--- src/rtl/sync_ram.sv ---
// Single-port synchronous RAM with a registered, write-first read port.
// Asynchronous active-low reset clears every word and the read register.
module sync_ram #(
  parameter int DATA_WIDTH = 8,
  parameter int ADDR_WIDTH = 4
) (
  input  logic                  clk,
  input  logic                  rst,
  input  logic                  we,
  input  logic [ADDR_WIDTH-1:0] addr,
  input  logic [DATA_WIDTH-1:0] din,
  output logic [DATA_WIDTH-1:0] dout
);

  localparam int DEPTH = 1 << ADDR_WIDTH;

  logic [DATA_WIDTH-1:0] mem [DEPTH];

  // NOTE: the array sits in the reset branch because reset must clear every
  // word at once; that rules out block-RAM inference and builds it from flops.
  always_ff @(posedge clk or negedge rst) begin
    if (!rst) begin
      for (int i = 0; i < DEPTH; i++) begin
        mem[i] <= '0;
      end
      dout <= '0;
    end else if (we) begin
      // NOTE: non-blocking writes keep the array update and the read
      // register ordered as real flops, independent of statement order.
      mem[addr] <= din;
      dout      <= din;
    end else begin
      dout <= mem[addr];
    end
  end

endmodule

--- config.mk ---
export PLATFORM = ihp-sg13g2
export DESIGN_NAME = sync_ram
export DESIGN_NICKNAME = d
export VERILOG_FILES = /design/src/rtl/sync_ram.sv
export SDC_FILE = /design/constraint.sdc
export NUM_CORES = 1
export LEC_CHECK = 0
export BUFFER_PORTS_ARGS = -buffer_cell sg13g2_buf_2
export CORE_MARGIN = 25
export CORE_UTILIZATION = 65
export CTS_CLUSTER_SIZE = 7
export DETAILED_ROUTE_END_ITERATION = 12
export PLACE_DENSITY_LB_ADDON = 0.1
export SLEW_MARGIN = 20
export SYNTH_ARGS = -nofsm -noshare
export SYNTH_HDL_FRONTEND = slang
export SYNTH_SLANG_ARGS = --single-unit
--- constraint.sdc ---
create_clock -name clk -period 1.8 [get_ports clk]
set_input_delay 0.36 -clock clk [delete_from_list [all_inputs] [get_ports clk]]
set_output_delay 0.36 -clock clk [all_outputs]
set_load 0.02 [all_outputs]
== Word-level counts from Yosys, hierarchy flattened ==
Cells that the tools add are included.
Word-level totals
  bits in registers: 136
  output and inout bits: 8
Cells by class
  order comparisons: 2
  multiplexer cells: 7
  bitwise operators: 1
  reduce and logical (&&, ||, !) cells: 1
Operator list (count)
  $bwmux W128: 1
  $bmux W8 S4: 1
  $demux W8 S4: 1
  $mux W8: 4
  $ge A5 B5 Y1 const B: 1
  $lt A5 B1 Y1 const B: 1
  $not A4 Y5: 1
  $logic_and A1 B1 Y1: 1

== Longest topological paths before layout ==
  word-level depth: 6
  mapped depth: 7
  depth with buffers taken out: 4

== Worst setup path before layout ==
OpenSTA, ideal clock, no wires.
  path kind: input to register
  start: input port addr[0]
  end: register dout[2]
  data arrival time: 1.011 ns
  slack: 0.667 ns
  stages on the path: 5
  buffers on the path: 2
  cells stage by stage: buf_8 > buf_8 > mux4_1 > mux4_1 > mux2_1
Between the ends
  word-level cells in the longest chain between the ends: 5
Ends and longest elaborated chain
  start: declaration: RTL line 10  | input logic [ADDR_WIDTH-1:0] addr,
  $not A4 Y5 (not written as such): RTL line 33  | dout <= mem[addr];
  $bmux W8 S4: RTL line 33
  $mux W8 (not written as such) (2 in series): RTL line 33
  $mux W8: RTL line 27  | end else if (we) begin
  end signal: assignment: RTL line 31  | dout <= din;
  end signal: assignment: RTL line 33
  end: declaration: RTL line 12  | output logic [DATA_WIDTH-1:0] dout
Every way passes these cells. The select of a mux whose other input is x is not followed.
A chain may end at the register's enable or synchronous reset.

== Final worst setup path ==
  start: input port addr[0]
  end: register dout[0]
The elaborated chain is that of the path after synthesis.

==> report_table.html <==
<table>
<tr><th>Metric</th><th>Value</th></tr>
<tr><th colspan="2">Setup path</th></tr>
<tr><td>Top fanout value on the critical path</td><td>8</td></tr>
<tr><td>Crit Path Category</td><td>input pin to flop</td></tr>
<tr><td>Data required time of the worst path</td><td>2.10 ns</td></tr>
<tr><td>CP startpoint kind</td><td>input pin</td></tr>
<tr><td>FF-to-FF setup slack</td><td>0.95 ns</td></tr>
<tr><td>FF-to-FF Start</td><td>mem[2]</td></tr>
<tr><td>Type of element capturing the critical path</td><td>flop</td></tr>
<tr><td>R2r endpoint</td><td>dout[2]</td></tr>
<tr><td>CP arrival</td><td>1.39 ns</td></tr>
<tr><td>Cell count of the worst reg-to-reg path</td><td>3</td></tr>
<tr><th colspan="2">Power and ir drop</th></tr>
<tr><td>Cell leakage power</td><td>416.9 nW</td></tr>
<tr><td>Relative contribution of sequential cells to total power</td><td>62.9%</td></tr>
<tr><td>Cell internal pwr</td><td>6.850 mW</td></tr>
<tr><td>Sw Ratio</td><td>16.90%</td></tr>
<tr><td>Clock network power share</td><td>26.5%</td></tr>
<tr><td>Fraction of power consumed by combinational cells</td><td>10.6%</td></tr>
<tr><td>Overall power consumption</td><td>8.244 mW</td></tr>
<tr><td>Switching power summed over all nets</td><td>1.393 mW</td></tr>
<tr><td>PD cells</td><td>653.2 nW/µm²</td></tr>
<tr><td>Worst vdd ir</td><td>0.006329 V</td></tr>
<tr><th colspan="2">STA</th></tr>
<tr><td>Final hold vios</td><td>0</td></tr>
<tr><td>Setup TNS after final layout</td><td>0 ns</td></tr>
<tr><td>Period utilization</td><td>60.65%</td></tr>
<tr><td>Final setup viols</td><td>0</td></tr>
<tr><td>Count of pins over their slew limit</td><td>0</td></tr>
<tr><td>Max Clk Rate</td><td>916.0 MHz</td></tr>
<tr><td>Transition time at the pin with the least slew margin</td><td>0.3353 ns</td></tr>
<tr><td>Time the final worst path needs with I/O delays and setup</td><td>1.092 ns</td></tr>
<tr><td>Unrepaired setup endpoints after global routing</td><td>false</td></tr>
<tr><td>Number of max-fanout violations in the final report</td><td>1</td></tr>
<tr><td>Slew headroom</td><td>86.63%</td></tr>
<tr><td>Clock skew after layout</td><td>0.01402 ns</td></tr>
<tr><th colspan="2">Logic synthesis</th></tr>
<tr><td>Number of warning messages in the yosys log</td><td>1</td></tr>
<tr><td>Net Count, Synth</td><td>423</td></tr>
<tr><td>Synthesized-area fraction occupied by xor and xnor cells</td><td>0%</td></tr>
<tr><td>Simple-gate area share of the yosys netlist</td><td>3.508%</td></tr>
<tr><td>Compound-Gate Fraction of Synth Area</td><td>0.7862%</td></tr>
<tr><td>Synthesized area divided by synthesized cell count</td><td>28.78 µm²</td></tr>
<tr><td>Number of storage elements in the synthesis netlist</td><td>136</td></tr>
<tr><td>Number of different library cells in the post-synthesis netlist</td><td>23</td></tr>
<tr><td>Post-synthesis sequential area ratio</td><td>56.75%</td></tr>
<tr><td>Number of instances in the synthesized netlist</td><td>408</td></tr>
<tr><td>Netlist Area Pre-Place</td><td>11740 µm²</td></tr>
<tr><td>Fraction of synthesized area in multiplexers</td><td>32.05%</td></tr>
<tr><td>Largest family of logic cells by synthesized area</td><td>multiplexers</td></tr>
<tr><th colspan="2">Min path</th></tr>
<tr><td>End point of the worst hold path</td><td>mem[4]</td></tr>
<tr><td>Worst hold stages</td><td>2</td></tr>
<tr><td>Type of the tightest min-delay check</td><td>input pin to flop</td></tr>
<tr><td>Start point of the worst min-delay path</td><td>din[4]</td></tr>
<tr><th colspan="2">Routing</th></tr>
<tr><td>Number of vias per cell</td><td>7.107</td></tr>
<tr><td>DR pass1 iterations</td><td>4</td></tr>
<tr><td>Routed WL per cell</td><td>35.70 µm</td></tr>
<tr><td>Routed via count</td><td>3646</td></tr>
<tr><td>Number of antenna-violating nets in the routed design</td><td>0</td></tr>
<tr><td>Post-Route WL</td><td>18310 µm</td></tr>
<tr><td>Final routed DRC violation total</td><td>0</td></tr>
<tr><td>Violation count after the first detailed-routing iteration</td><td>127</td></tr>
<tr><th colspan="2">CTS</th></tr>
<tr><td>Post-CTS Resized</td><td>0</td></tr>
<tr><td>H-tree level count</td><td>5</td></tr>
<tr><td>CTS Root Buffer Type</td><td>sg13g2_buf_4</td></tr>
<tr><td>Clk sinks</td><td>136</td></tr>
<tr><td>Clock slew at reported path FFs</td><td>0.04 ns</td></tr>
<tr><td>Post-CTS setup buffers</td><td>0</td></tr>
<tr><td>Hold-fix buffers at CTS</td><td>0</td></tr>
<tr><td>Maximum clock insertion buffer count</td><td>3</td></tr>
<tr><td>Clock tree from TritonCTS</td><td>done</td></tr>
<tr><td>Number of buffers added by the clock tree synthesis step</td><td>49</td></tr>
<tr><td>Clock latency of the later-clocked register in the worst-skew pair</td><td>0.43 ns</td></tr>
<tr><th colspan="2">Cells and area</th></tr>
<tr><td>Fill cell instance count of the final layout</td><td>696</td></tr>
<tr><td>Commonest non-fill, non-tap cells in the layout</td><td>sg13g2_mux2_1, sg13g2_dfrbpq_1, sg13g2_buf_1</td></tr>
<tr><td>Diode insertion count for antenna repair</td><td>0</td></tr>
<tr><td>Proportion of layout cells with a drive suffix above 1</td><td>18.32%</td></tr>
<tr><td>Core occupancy in the finished layout</td><td>71.23%</td></tr>
<tr><td>Net total in the final layout</td><td>522</td></tr>
<tr><td>P&amp;R area growth vs syn</td><td>7.495%</td></tr>
<tr><th colspan="2">Global routing</th></tr>
<tr><td>Total grt overflow</td><td>0</td></tr>
<tr><td>First-pass GRT wire length</td><td>29330 µm</td></tr>
<tr><td>GRT Util Overall</td><td>7.594%</td></tr>
<tr><td>Metal3 track demand over resource in global routing</td><td>13.09%</td></tr>
<tr><td>Most used routing layer</td><td>Metal2</td></tr>
<tr><td>Largest net degree at the start of global routing</td><td>17</td></tr>
<tr><td>Number of antenna violations at the first check in global routing</td><td>0</td></tr>
<tr><td>Metal2 demand-to-capacity share in global routing</td><td>17.52%</td></tr>
<tr><td>Number of global-route vias before repair</td><td>4133</td></tr>
<tr><td>Metal4 demand-to-capacity share in global routing</td><td>0.2392%</td></tr>
<tr><th colspan="2">Floorplan</th></tr>
<tr><td># rows</td><td>35</td></tr>
<tr><td>Number of tapcells</td><td>0</td></tr>
<tr><td>Horizontal extent of the die</td><td>184.4 µm</td></tr>
<tr><td>Die Area</td><td>34000 µm²</td></tr>
<tr><td>Placeable Area</td><td>17720 µm²</td></tr>
<tr><td>Initial Utilization</td><td>66.27%</td></tr>
<tr><td>I/O pin cnt</td><td>23</td></tr>
<tr><td>Die height</td><td>184.4 µm</td></tr>
<tr><th colspan="2">Placed design</th></tr>
<tr><td>Weighted congestion at the end of routability-driven global placement</td><td>0.4794</td></tr>
<tr><td>Count of port buffers added during placement</td><td>22</td></tr>
<tr><td>Total half-perimeter wirelength after legalization and detailed placement</td><td>13160 µm</td></tr>
<tr><th colspan="2">Run status</th></tr>
<tr><td>Status</td><td>finished, violations left</td></tr>
<tr><td>Violated checks</td><td>fanout limit</td></tr>
<tr><th colspan="2">Job</th></tr>
<tr><td>Total of max-cap violations</td><td>0</td></tr>
</table>
-- cell usage after synthesis --
cell type / n / area share, %
sg13g2_dfrbpq_1: 136 / 57
sg13g2_mux2_1: 136 / 21
sg13g2_mux4_1: 34 / 11
sg13g2_buf_1: 17 / 1.1
sg13g2_buf_8: 17 / 3.4
sg13g2_nor2_1: 13 / 0.80
sg13g2_buf_4: 8 / 0.99
sg13g2_a22oi_1: 6 / 0.55
sg13g2_nand2b_1: 5 / 0.39
sg13g2_nor2b_1: 5 / 0.39
sg13g2_nand2_1: 4 / 0.25
sg13g2_nor3_2: 4 / 0.56
sg13g2_a21oi_1: 3 / 0.23
sg13g2_and2_1: 3 / 0.23
sg13g2_buf_16: 3 / 1.2
sg13g2_inv_1: 3 / 0.14
sg13g2_nor4_1: 3 / 0.28
sg13g2_buf_2: 2 / 0.15
sg13g2_nand3b_1: 2 / 0.22
sg13g2_and3_1: 1 / 0.11
sg13g2_nand2_2: 1 / 0.093
sg13g2_nand2b_2: 1 / 0.12
sg13g2_nand3_1: 1 / 0.077
-- power groups by stage --
stage	clock, mW	combinational (mW)	sequential, mW
final	2.18	0.875	5.18
after global routing	2.34	0.950	5.23
after CTS	2.19	0.881	5.18
after detailed placement	0	0.873	5.22
after global placement	0	0.853	5.21
after floorplan	0	0.689	5.15
-- state kept, by name, summed over array words and instances (netlist names) --
signal / cells
dout: 8
mem: 128
-- area by class of cell --
type / count / area [µm²] / share of cell area, %
sequential: 136 / 6662 / 52.79
timing repair buffer: 95 / 774.7 / 6.139
clock inverter: 8 / 43.55 / 0.3450
clock buffer: 49 / 856.4 / 6.785
inverter: 3 / 16.33 / 0.1294
multi-input combinational: 222 / 4267 / 33.81
-- worst max path at each step --
stage	startpoint	to	slack, ns	cells after the start
4_1_cts	dout[5]	dout[5]	0.71	1
3_5_place_dp	addr[0]	dout[0]	0.27	7
3_3_place_gp	addr[1]	dout[0]	0.30	6
2_1_floorplan	addr[0]	dout[2]	0.67	5
6_report	addr[0]	dout[0]	0.71	7
5_1_grt	dout[4]	dout[4]	0.67	1
-- critical path, cell delays in order --
cell            delay, ns
sg13g2_buf_2         0.10
sg13g2_buf_2         0.15
sg13g2_buf_1         0.24
sg13g2_mux2_1        0.22
sg13g2_and2_1        0.08
sg13g2_nor4_1        0.15
sg13g2_a22oi_1       0.09
-- cells by family after synthesis --
logic type      count (synthesis)
mux                           170
compound gates                  9
flops                         136
buf+inv                        50
simple gates                   43
-- metrics by stage --
| step | setup slack, ns | instances | area, µm² | hold WS, ns |
|---|---|---|---|---|
| after floorplan | 0.6668 | 408 | 11740 | 0.2985 |
| after global placement | 0.2957 | 456 | 11720 | 0.3079 |
| after detailed placement | 0.2729 | 456 | 11720 | 0.3097 |
| after CTS | 0.7122 | 513 | 12620 | 0.1435 |
| after global routing | 0.6685 | 513 | 12620 | 0.1171 |
| final | 0.7083 | 513 | 12620 | 0.1571 |
-- per-layer routing --
metal   wire [µm]  up-vias  part of all wire, %
Metal3       8949       48                   49
Metal5          0        -                    0
Metal2       9099     1766                   50
Metal1          -     1832                    -
Metal4        264        0                  1.4
Power figures use the tool's default switching activity.
